[config.mk]
export PLATFORM = asap7
export DESIGN_NAME = weight_fetch_ctrl_flat
export DESIGN_NICKNAME = d
export VERILOG_FILES = /design/src/rtl/ann_pkg.sv /design/src/rtl/weight_fetch_ctrl_if.sv /design/src/rtl/wfc_skid_buf.sv /design/src/rtl/weight_fetch_ctrl.sv /design/src/flat_wrapper.sv
export SDC_FILE = /design/constraint.sdc
export NUM_CORES = 1
export LEC_CHECK = 0
export BUFFER_PORTS_ARGS = -buffer_cell BUFx2_ASAP7_75t_R
export CORE_MARGIN = 1
export CORE_UTILIZATION = 50
export CORNER = BC
export DETAILED_ROUTE_END_ITERATION = 6
export PLACE_DENSITY = 0.77
export SYNTH_ARGS = -nofsm -noshare
export SYNTH_HDL_FRONTEND = slang
export SYNTH_HIERARCHICAL = 1
export SYNTH_MINIMUM_KEEP_SIZE = 0
export SYNTH_SLANG_ARGS = --single-unit
[constraint.sdc]
# times in ps, capacitances in fF
create_clock -name CLK -period 305 [get_ports CLK]
set_input_delay 76.25 -clock CLK [delete_from_list [all_inputs] [get_ports CLK]]
set_output_delay 76.25 -clock CLK [all_outputs]
set_load 2 [all_outputs]
[src/rtl/ann_pkg.sv]
// rtl/ann_pkg.sv - shared widths, sizes and FSM state type for the weight fetch controller
package ann_pkg;
  localparam int DATA_W    = 16;
  localparam int ADDR_W    = 5;
  localparam int N_WEIGHTS = 28;

  typedef enum logic [1:0] {
    IDLE  = 2'd0,
    FETCH = 2'd1,
    DRAIN = 2'd2
  } wfc_state_t;
endpackage

[src/rtl/weight_fetch_ctrl_if.sv]
// rtl/weight_fetch_ctrl_if.sv - weight stream (valid/ready, data, idx, last) towards the neuron MAC
interface weight_fetch_ctrl_if
  import ann_pkg::*;
  ();
  logic              w_valid;
  logic              w_ready;
  logic [DATA_W-1:0] w_data;
  logic [ADDR_W-1:0] w_idx;
  logic              w_last;

  modport master (output w_valid, output w_data, output w_idx, output w_last, input w_ready);
  modport slave  (input w_valid, input w_data, input w_idx, input w_last, output w_ready);
endinterface

[src/rtl/wfc_skid_buf.sv]
// rtl/wfc_skid_buf.sv - 2-entry FIFO carrying {data, idx, last} with valid/ready on both sides
module wfc_skid_buf
  import ann_pkg::*;
  #(parameter int W = DATA_W + ADDR_W + 1)
  (
  input  logic         clk,
  input  logic         rst_n,
  input  logic         in_valid,
  output logic         in_ready,
  input  logic [W-1:0] in_data,
  output logic         out_valid,
  input  logic         out_ready,
  output logic [W-1:0] out_data
);
  logic [W-1:0] mem [2];
  logic         wr_sel;
  logic         rd_sel;
  logic [1:0]   count;
  logic         push;
  logic         pop;

  assign in_ready  = (count != 2'd2);
  assign out_valid = (count != 2'd0);
  assign out_data  = mem[rd_sel];
  assign push      = in_valid && in_ready;
  assign pop       = out_valid && out_ready;

  // Storage, pointers and occupancy; reset empties the buffer and zeroes entries
  always_ff @(posedge clk or negedge rst_n) begin
    if (!rst_n) begin
      mem[0] <= '0;
      mem[1] <= '0;
      wr_sel <= 1'b0;
      rd_sel <= 1'b0;
      count  <= 2'd0;
    end else begin
      if (push) begin
        mem[wr_sel] <= in_data;
        wr_sel      <= ~wr_sel;
      end
      if (pop) begin
        rd_sel <= ~rd_sel;
      end
      count <= count + 2'(push) - 2'(pop);
    end
  end
endmodule

[src/rtl/weight_fetch_ctrl.sv]
// rtl/weight_fetch_ctrl.sv - owns the weight BRAM port: host writes in IDLE, read sweep to the MAC; WFC_ADDR_CHECK_EN adds the load range check and ld_err
module weight_fetch_ctrl
  import ann_pkg::*;
  (
  input  logic                       CLK,
  input  logic                       RST_N,
  input  logic                       start,
  output logic                       busy,
  output logic                       done,
  input  logic                       ld_valid,
  output logic                       ld_ready,
  input  logic [ADDR_W-1:0]          ld_addr,
  input  logic [DATA_W-1:0]          ld_data,
  weight_fetch_ctrl_if.master        w,
  output logic [ADDR_W-1:0]          bram_addr,
  output logic [DATA_W-1:0]          bram_di,
  output logic                       bram_en,
  output logic                       bram_we,
`ifdef WFC_ADDR_CHECK_EN
  output logic                       ld_err,
`endif
  input  logic [DATA_W-1:0]          bram_do
);
  localparam logic [ADDR_W-1:0] LAST_IDX = ADDR_W'(N_WEIGHTS - 1);
  localparam int SKID_W = DATA_W + ADDR_W + 1;

  wfc_state_t        state;
  wfc_state_t        state_nxt;
  logic [ADDR_W-1:0] rd_ptr;
  logic              issue;
  logic              ld_fire;
  logic              wr_ok;
  logic              skid_in_ready;
  logic              skid_out_valid;
  logic [SKID_W-1:0] skid_in;
  logic [SKID_W-1:0] skid_out;

  // Host loads only in IDLE and never in the cycle a sweep is requested
  assign ld_ready = RST_N && (state == IDLE) && !start;
  assign ld_fire  = ld_valid && ld_ready;

`ifdef WFC_ADDR_CHECK_EN
  assign wr_ok = ld_fire && (ld_addr <= LAST_IDX);

  // Sticky flag for an out-of-range load; only reset clears it
  always_ff @(posedge CLK or negedge RST_N) begin
    if (!RST_N) begin
      ld_err <= 1'b0;
    end else if (ld_fire && (ld_addr > LAST_IDX)) begin
      ld_err <= 1'b1;
    end
  end
`else
  assign wr_ok = ld_fire;
`endif

  // State register and read pointer; the pointer wraps to 0 after the last issue
  always_ff @(posedge CLK or negedge RST_N) begin
    if (!RST_N) begin
      state  <= IDLE;
      rd_ptr <= '0;
    end else begin
      state <= state_nxt;
      if (issue) begin
        rd_ptr <= (rd_ptr == LAST_IDX) ? '0 : rd_ptr + ADDR_W'(1);
      end
    end
  end

  // Next state and read issue; a read goes out only when the skid has room for its data
  always_comb begin
    state_nxt = state;
    issue     = 1'b0;
    case (state)
      IDLE: begin
        if (start) state_nxt = FETCH;
      end
      FETCH: begin
        if (skid_in_ready) begin
          issue = 1'b1;
          if (rd_ptr == LAST_IDX) state_nxt = DRAIN;
        end
      end
      DRAIN: begin
        if (!skid_out_valid) state_nxt = IDLE;
      end
      default: state_nxt = IDLE;
    endcase
  end

  assign busy = (state == FETCH) || (state == DRAIN);
  assign done = (state == DRAIN) && !skid_out_valid;

  // BRAM reads on the negedge of the issue cycle, so DO is valid at the closing posedge
  assign bram_en   = issue || wr_ok;
  assign bram_we   = wr_ok;
  assign bram_addr = issue ? rd_ptr : (wr_ok ? ld_addr : '0);
  assign bram_di   = wr_ok ? ld_data : '0;

  assign skid_in = {bram_do, rd_ptr, (rd_ptr == LAST_IDX)};

  wfc_skid_buf #(.W(SKID_W)) u_skid (
    .clk       (CLK),
    .rst_n     (RST_N),
    .in_valid  (issue),
    .in_ready  (skid_in_ready),
    .in_data   (skid_in),
    .out_valid (skid_out_valid),
    .out_ready (w.w_ready),
    .out_data  (skid_out)
  );

  assign w.w_valid = skid_out_valid;
  assign {w.w_data, w.w_idx, w.w_last} = skid_out;
endmodule
[src/flat_wrapper.sv]
// flat-port wrapper written by rule: the top's interface ports become plain ports
module weight_fetch_ctrl_flat import ann_pkg::*;
  (CLK, RST_N, start, busy, done, ld_valid, ld_ready, ld_addr, ld_data, bram_addr, bram_di, bram_en, bram_we, bram_do, w_w_valid, w_w_data, w_w_idx, w_w_last, w_w_ready);
  weight_fetch_ctrl_if w_i ();
  input  logic CLK;
  input  logic RST_N;
  input  logic start;
  output logic busy;
  output logic done;
  input  logic ld_valid;
  output logic ld_ready;
  input  logic [ADDR_W-1:0] ld_addr;
  input  logic [DATA_W-1:0] ld_data;
  output logic [ADDR_W-1:0] bram_addr;
  output logic [DATA_W-1:0] bram_di;
  output logic bram_en;
  output logic bram_we;
  input  logic [DATA_W-1:0] bram_do;
  output wire logic [$bits(w_i.w_valid)-1:0] w_w_valid;
  output wire logic [$bits(w_i.w_data)-1:0] w_w_data;
  output wire logic [$bits(w_i.w_idx)-1:0] w_w_idx;
  output wire logic [$bits(w_i.w_last)-1:0] w_w_last;
  input wire logic [$bits(w_i.w_ready)-1:0] w_w_ready;
  assign w_w_valid = w_i.w_valid;
  assign w_w_data = w_i.w_data;
  assign w_w_idx = w_i.w_idx;
  assign w_w_last = w_i.w_last;
  assign w_i.w_ready = w_w_ready;
  weight_fetch_ctrl u_core (.CLK(CLK), .RST_N(RST_N), .start(start), .busy(busy), .done(done), .ld_valid(ld_valid), .ld_ready(ld_ready), .ld_addr(ld_addr), .ld_data(ld_data), .w(w_i), .bram_addr(bram_addr), .bram_di(bram_di), .bram_en(bram_en), .bram_we(bram_we), .bram_do(bram_do));
endmodule
# --- After elaboration in Yosys (flattened, before gate mapping) ---
# Cells that the tools add are included.
op_classes:
  n_div: 0
  n_addsub: 3
  reduce_logical: 14
  magnitude_cmp: 3
  bitwise: 4
  mux: 17
  multipliers: 0
  shifts: 0
  eq_ne: 8
op_table:
  columns: ["op", "n"]
  rows:
  - ["22-bit 2-to-1 mux", 4]
  - ["44-bit bitwise mux", 1]
  - ["22-bit demux with 1-bit select", 1]
  - ["16-bit 2-to-1 mux", 1]
  - ["5-bit 2-to-1 mux", 3]
  - ["2-bit inequality test, second input constant", 5]
  - ["2-bit 2-to-1 mux", 4]
  - ["1-bit logical AND", 7]
  - ["2-bit one-hot mux with 3 select lines", 1]
  - ["5-bit by 1-bit adder with 5-bit output, second input constant", 1]
  - ["5-bit == test, second input constant", 1]
  - ["2-bit greater-or-equal comparator, second input constant", 2]
  - ["1-bit NOT with 2-bit output", 2]
  - ["4-bit AND reduction", 1]
  - ["2-bit by 1-bit adder with 2-bit output", 1]
  - ["2-bit by 1-bit == test with 1-bit output, second input constant", 1]
  - ["2-bit == test, second input constant", 1]
  - ["1-bit logical NOT", 2]
  - ["2-bit logical NOT", 1]
  - ["1-bit logical OR", 2]
  - ["2-bit by 1-bit < comparator with 1-bit output, second input constant", 1]
  - ["1-bit 2-to-1 mux", 2]
  - ["1-bit NOT", 2]
  - ["2-bit nonzero test", 1]
  - ["2-bit by 1-bit subtractor with 2-bit output", 1]
totals:
  n_memories: 0
  mem_bits_ro: 0
  register_bits: 55
  latchBits: 0
  mem_bits_rw: 0

# --- Longest topological paths before layout ---
# Gate-level depths: netlist (run 1).
depth:
  depth_word: 6
  depth_mapped: 10

# --- Modules after synthesis ---
# The synthesis (run 1) kept the hierarchy.
by_module_without_submodules:
  columns: ["mod", "area_per_inst_um2", "instances", "seq_area_each_um2", "cells_per_inst"]
  rows:
  - ["wfc_skid_buf", 35.794, 1, 18.196, 243]
  - ["weight_fetch_ctrl", 9.054, 1, 2.654, 72]

# --- Worst setup path before layout (run 1) ---
# Ideal clock, no wire load.
synth_path:
  kind: "input-to-output"
  startpoint: "input port start"
  endpoint: "output port bram_addr[2]"
  arrival_ps: 158.1
  cell_stages: 4
  t_required_ps: 228.8
  path_slack_ps: 70.6
  path_cell_list: "INVx1 -> AND5x2 -> BUFx6f -> AO32x1"
synth_between:
  elab_chain_len: 5
synth_lines:
  columns: ["element", "line_no", "text"]
  rows:
  - ["from (decl)", "flat_wrapper.sv:7", "input logic start;"]
  - ["1-bit logical NOT", "weight_fetch_ctrl.sv:39", "assign ld_ready = RST_N && (state == IDLE) && !start;"]
  - ["1-bit logical AND", "weight_fetch_ctrl.sv:39", null]
  - ["1-bit logical AND", "weight_fetch_ctrl.sv:40", "assign ld_fire = ld_valid && ld_ready;"]
  - ["5-bit 2-to-1 mux (2 in a row)", "weight_fetch_ctrl.sv:97", "assign bram_addr = issue ? rd_ptr : (wr_ok ? ld_addr : '0);"]
  - ["to (decl)", "flat_wrapper.sv:14", "output logic [ADDR_W-1:0] bram_addr;"]
# No other way between the ends.

# --- Worst setup path in the final report (run 1) ---
layout_path:
  startpoint: "register u_core.u_skid.count[1]"
  endpoint: "output port bram_en"
layout_between:
  elab_chain_len: 4
layout_lines:
  columns: ["element", "line_no", "text"]
  rows:
  - ["from (decl)", "wfc_skid_buf.sv:18", "logic [1:0] count;"]
  - ["from (signal assigned)", "wfc_skid_buf.sv:44", "count <= count + 2'(push) - 2'(pop);"]
  - ["2-bit inequality test", "wfc_skid_buf.sv:22", "assign in_ready = (count != 2'd2);"]
  - ["named net u_core.skid_in_ready", "weight_fetch_ctrl.sv:33", "logic skid_in_ready;"]
  - ["1-bit 2-to-1 mux", "weight_fetch_ctrl.sv:79", "if (skid_in_ready) begin"]
  - ["1-bit 2-to-1 mux", "weight_fetch_ctrl.sv:74", "case (state)"]
  - ["1-bit logical OR", "weight_fetch_ctrl.sv:95", "assign bram_en = issue || wr_ok;"]
  - ["to (decl)", "flat_wrapper.sv:16", "output logic bram_en;"]
# The timed path passes the listed nets, and every way through them passes these cells.

==> results of run 1 <==
-- kinds of logic (layout without fill, tap and decap cells) --
group / count (synthesis) / after routing / synth area share (%)
compound gates: 86 / 86 / 20.2
xor+xnor: 4 / 4 / 1.43
buf+inv: 58 / 145 / 9.27
flops: 55 / 55 / 46.5
other cells: 2 / 55 / 0.195
simple gates: 110 / 110 / 22.4
-- layout by cell type, fill, tap and decap left out, types with 2 or more instances in the layout --
master and count:
BUFx2 96, DFFASRHQNx1 55, TIEHIx1 55, NAND2x1 47
OA21x2 45, INVx1 36, NOR2x1 24, AND2x2 21
AO21x2 17, AO21x1 12, BUFx3 7, AO32x1 6
OR3x1 5, AND3x1 3, AND5x1 3, XNOR2x2 3
BUFx8 2, OA211x2 2, BUFx6f 2
-- registers in the layout (all words and copies together) (netlist names) --
name                  cells
u_core/u_skid/mem        44
u_core/rd_ptr             5
u_core/state              2
u_core/u_skid/count       2
u_core/u_skid/rd_sel      1
u_core/u_skid/wr_sel      1
-- final timing paths --
path	startpoint	end	slack (ps)	cells after the start
min in group asynchronous	RST_N	u_core/u_skid/count[1]	51	2
worst min-delay path	bram_do[15]	u_core/u_skid/mem[43]	45	2
worst min register to register	u_core/u_skid/mem[0]	u_core/u_skid/mem[0]	49	2
worst max register to register	u_core/u_skid/count[1]	u_core/u_skid/mem[21]	30	8
max in group asynchronous	RST_N	u_core/u_skid/mem[6]	201	2
worst max-delay path	u_core/u_skid/count[1]	bram_en	12	5
-- metrics by stage --
stage	setup WS [ps]	utilization, %
2_1_floorplan	70.6	-
3_3_place_gp	35.5	62.8
3_5_place_dp	34.6	62.8
4_1_cts	9.99	63.7
5_1_grt	1.53	63.7
6_report	12.1	63.7
-- cell type report --
| type | instances | share of cell area (%) |
|---|---|---|
| Clock buffer | 8 | 1.43 |
| Inverter | 38 | 3.10 |
| Multi-Input combinational cell | 200 | 36.0 |
| Sequential cell | 55 | 37.9 |
| Tap cell | 68 | 3.61 |
| Tie cell | 55 | 4.38 |
| Timing Repair Buffer | 99 | 13.6 |
-- power breakdown --
part	switching [mW]	total [mW]	internal [mW]
registers	0.117	0.592	0.475
clock network	0.0824	0.139	0.0562
logic	0.522	1.09	0.568
-- routing by layer --
metal,wire length (um),track usage (%)
M2,301,16.4
M3,389,14.8
M4,105,4.84
M5,30,2.46
M6,0,0
M7,0,0
==> reports/results.txt, run 1 <==
Via density: 6.00
synthesized cell area: 44.8 sq um
Post-synth top cells: DFFASRHQNx1 (55), NAND2x1 (47), OA21x2 (45)
post-CTS setup buffers: 0
Avg WL per Cell: 1.58 um
pin count of the biggest net entering global routing: 56
largest cells by area after synthesis: DFFASRHQNx1 (46%), OA21x2 (10%), NAND2x1 (9.2%)
layout cell share with drive strength beyond 1: 45.1%
Crit. End Element: primary output
Min Hold Slack: 44.8 ps
Async SR Flop Fraction: 100%
cts repair resizes: 0
layout net count: 496
CTS Buf Count: 5
Netlist cell types: 34
pwr dens: 33,100 nW/um^2
measured slew at the worst slew-check pin: 158 ps
Final Non-Filler Cells: 523
total negative slack: 0 ps
crit-path max FO: 8
max incr delay on CP: 56 ps
ANT nets after route: 0
Post-Place Cells: 515
row cnt: 34
Fill cells: 479
status: finished clean
FF/Latch Area: 20.8 sq um
clock root buffer: BUFx2
crit path buf inv count: 2
Critical Path Source Type: register
Overflow after GRT: 0
H-tree Lvls: 2
Syn Area/Cell: 0.142 sq um
final WL: 827 um
max frequency: 3410 MHz
GP Congestion: 0.570
Peak supply drop: 0.00961 V
RSZ-0062 raised after global routing: false
Starting Density: 52.0%
Synthesis Warnings: 34
P_leak: 27.1 nW
Area Overhead vs Synth: 22.5%
#FFs+latches synth: 55
total clock sinks: 55
Worst-path clk slew: 34 ps
number of global-route vias before repair: 2,984
post-cts hold buffer count: 0
CP Cell Sequence: INVx2 -> NAND2x1 -> AND3x1 -> OR2x4 -> BUFx2
placed cell area: 54.2 sq um
via count: 3,139
Setup Skew: 4.23 ps
Top Ports: 91
Clock Tree Buf Depth: 2
I/O Buffers: 90
ant diodes: 0
Main synth FF type: DFFASRHQNx1
Die Footprint: 132 sq um
GRT Util Overall: 7.81%
global-route wire length before repair: 1370 um
final hold violation count: 0
Final Slew Violations: 0
Setup CP Type: register to primary output
slowest CP cell: DFFASRHQNx1
Clock Latency Late Sink: 43 ps
register area share after synthesis: 46.5%
Tcrit/Tclk final: 96.0%
DRT Pass-1 Iters: 4
CP top delay family: simple AND/OR/NAND/NOR gates
DRC Markers: 0
Core ar.: 86.3 sq um
crit path DAT: 217 ps
Chip Width: 11.5 um
Synth top area share: 46.5%
area leader, netlist: DFFASRHQNx1
Post-Synthesis Cells: 315
Setup-failing EPs final: 0
most common cell in the netlist: DFFASRHQNx1
Worst slew margin: 50.5%
die height: 11.5 um
Post-DP HPWL: 627 um
CP required: 229 ps
Max-Cap Viols: 0
fin crit period: 293 ps
Hold Path Class: input port to register
footprint of the multi-input gates: 19.8 sq um
Tot Pwr: 1.82 mW
cell area after layout: 55.0 sq um
clock tree from TritonCTS: built
initial DRC count: 89
Power figures use the tool's default switching activity.
==> inputs of run 2 (changes only) <==
--- a/config.mk
+++ b/config.mk
@@ -6,11 +6,15 @@
 export NUM_CORES = 1
 export LEC_CHECK = 0
 export BUFFER_PORTS_ARGS = -buffer_cell BUFx2_ASAP7_75t_R
+export CELL_PAD_IN_SITES_DETAIL_PLACEMENT = 0
+export CELL_PAD_IN_SITES_GLOBAL_PLACEMENT = 1
+export CORE_ASPECT_RATIO = 1.25
 export CORE_MARGIN = 1
-export CORE_UTILIZATION = 50
+export CORE_UTILIZATION = 42
 export CORNER = BC
 export DETAILED_ROUTE_END_ITERATION = 6
-export PLACE_DENSITY = 0.77
+export PLACE_DENSITY_LB_ADDON = 0.1
+export SKIP_LAST_GASP = 1
 export SYNTH_ARGS = -nofsm -noshare
 export SYNTH_HDL_FRONTEND = slang
 export SYNTH_HIERARCHICAL = 1
==> reports/results.txt, run 2 (synthesized netlist as in run 1, its figures left out) <==
status: finished clean
Worst-path clk slew: 22 ps
Crit. End Element: primary output
die height: 13.6 um
Clock Latency Late Sink: 44 ps
max frequency: 3450 MHz
Worst slew margin: 59.5%
clock root buffer: BUFx4
GP Congestion: 0.528
initial DRC count: 69
GRT Util Overall: 7.14%
Post-Place Cells: 530
Post-DP HPWL: 624 um
final hold violation count: 0
most frequent cells in the layout: BUFx2 (91), DFFASRHQNx1 (55), TIEHIx1 (55)
total clock sinks: 55
Via density: 5.89
commonest non-fill, non-tap cell in the layout: BUFx2
via count: 3,173
CTS Buf Count: 5
Tcrit/Tclk final: 95.1%
Clock Tree Buf Depth: 2
M3 WL post-DR: 419 um
total negative slack: 0 ps
ANT nets after route: 0
fin crit period: 290 ps
utilization after layout: 53.3%
DRT Pass-1 Iters: 4
biggest regs: u_core/u_skid/mem: 44 flops, u_core/rd_ptr: 5 flops
H-tree Lvls: 2
Final Slew Violations: 0
global-route wire length before repair: 1410 um
Tot Pwr: 1.82 mW
P_leak: 27.2 nW
number of global-route vias before repair: 3,081
RSZ-0062 raised after global routing: false
max reg flops: 44
Overflow after GRT: 0
Core ar.: 104 sq um
Top Ports: 91
Area Overhead vs Synth: 23.6%
Setup CP Type: register to primary output
I/O Buffers: 90
Critical Path Source Type: register
pin count of the biggest net entering global routing: 56
Chip Width: 11.2 um
Die Footprint: 152 sq um
Avg WL per Cell: 1.58 um
M4 WL: 60 um
layout net count: 497
Biggest register: u_core/u_skid/mem
Peak supply drop: 0.00856 V
pwr dens: 32,800 nW/um^2
ant diodes: 0
Setup Skew: 3.04 ps
Max-Cap Viols: 0
crit-path max FO: 8
Final Non-Filler Cells: 539
row cnt: 42
measured slew at the worst slew-check pin: 130 ps
layout cell share with drive strength beyond 1: 45.3%
Setup-failing EPs final: 0
Min Hold Slack: 44.2 ps
CP required: 229 ps
Starting Density: 43.1%
DRT M2 WL: 313 um
Hold Path Class: input port to register
final WL: 852 um
DRC Markers: 0
clock tree from TritonCTS: built
crit path DAT: 214 ps
run 2: cell count changes in the layout (fill, tap and decap cells not counted), sizes merged:
cell / change
BUF: -1
INV: +1
run 2: stage by stage:
step | setup slack (ps) | area, sq um
6_report | 14.9 | 55.4
5_1_grt | 7.79 | 55.4
4_1_cts | 0.126 | 55.3
3_5_place_dp | 33.4 | 54.6
3_3_place_gp | 33.4 | 54.6
2_1_floorplan | 70.6 | 47.2
run 2: timing repair:
item	CTS	global route
setup buffers	0	2
hold buffers	0	0
endpoints found under the setup margin	0	1
resized for setup	0	1
hold endpoints to repair	0	0
run 2: per-layer routing:
layer	track usage, %	share of wire (%)	vias to the layer above
M1	-	-	1237
M2	15.0	37	1715
M3	14.2	49	152
M4	2.40	7.0	69
M5	3.43	6.9	0
M6	0	0	0
M7	0	0	-
run 2: final timing paths:
check                                        from               endpoint  slack, ps  cells past startpoint
max                        u_core/u_skid/count[1]                bram_en         15                      5
min                                    bram_do[5]  u_core/u_skid/mem[11]         44                      2
max reg2reg                u_core/u_skid/count[1]   u_core/u_skid/mem[2]         54                      8
min reg2reg                  u_core/u_skid/mem[0]   u_core/u_skid/mem[0]         48                      2
max in group asynchronous                   RST_N  u_core/u_skid/mem[42]        209                      2
min in group asynchronous                   RST_N        u_core/state[1]         65                      2
run 2: power breakdown:
part | switching [mW] | internal [mW]
registers | 0.115 | 0.475
clock network | 0.0828 | 0.0458
logic | 0.523 | 0.575
run 2: worst max-delay path, stage by stage (launching register included):
cell	delay (ps)
DFFASRHQNx1	55
INVx2	15
NAND2x1	25
AND3x2	34
OR2x4	23
BUFx2	15
run 2: final cells by class:
cell class	count	area [sq um]
fill	625	48.7
sequential	55	20.8
multi-input combinational	200	19.8
timing repair buffer	100	7.61
tap	84	2.45
tie	55	2.41
inverter	38	1.71
clock buffer	6	0.583
clock inverter	1	0.0729
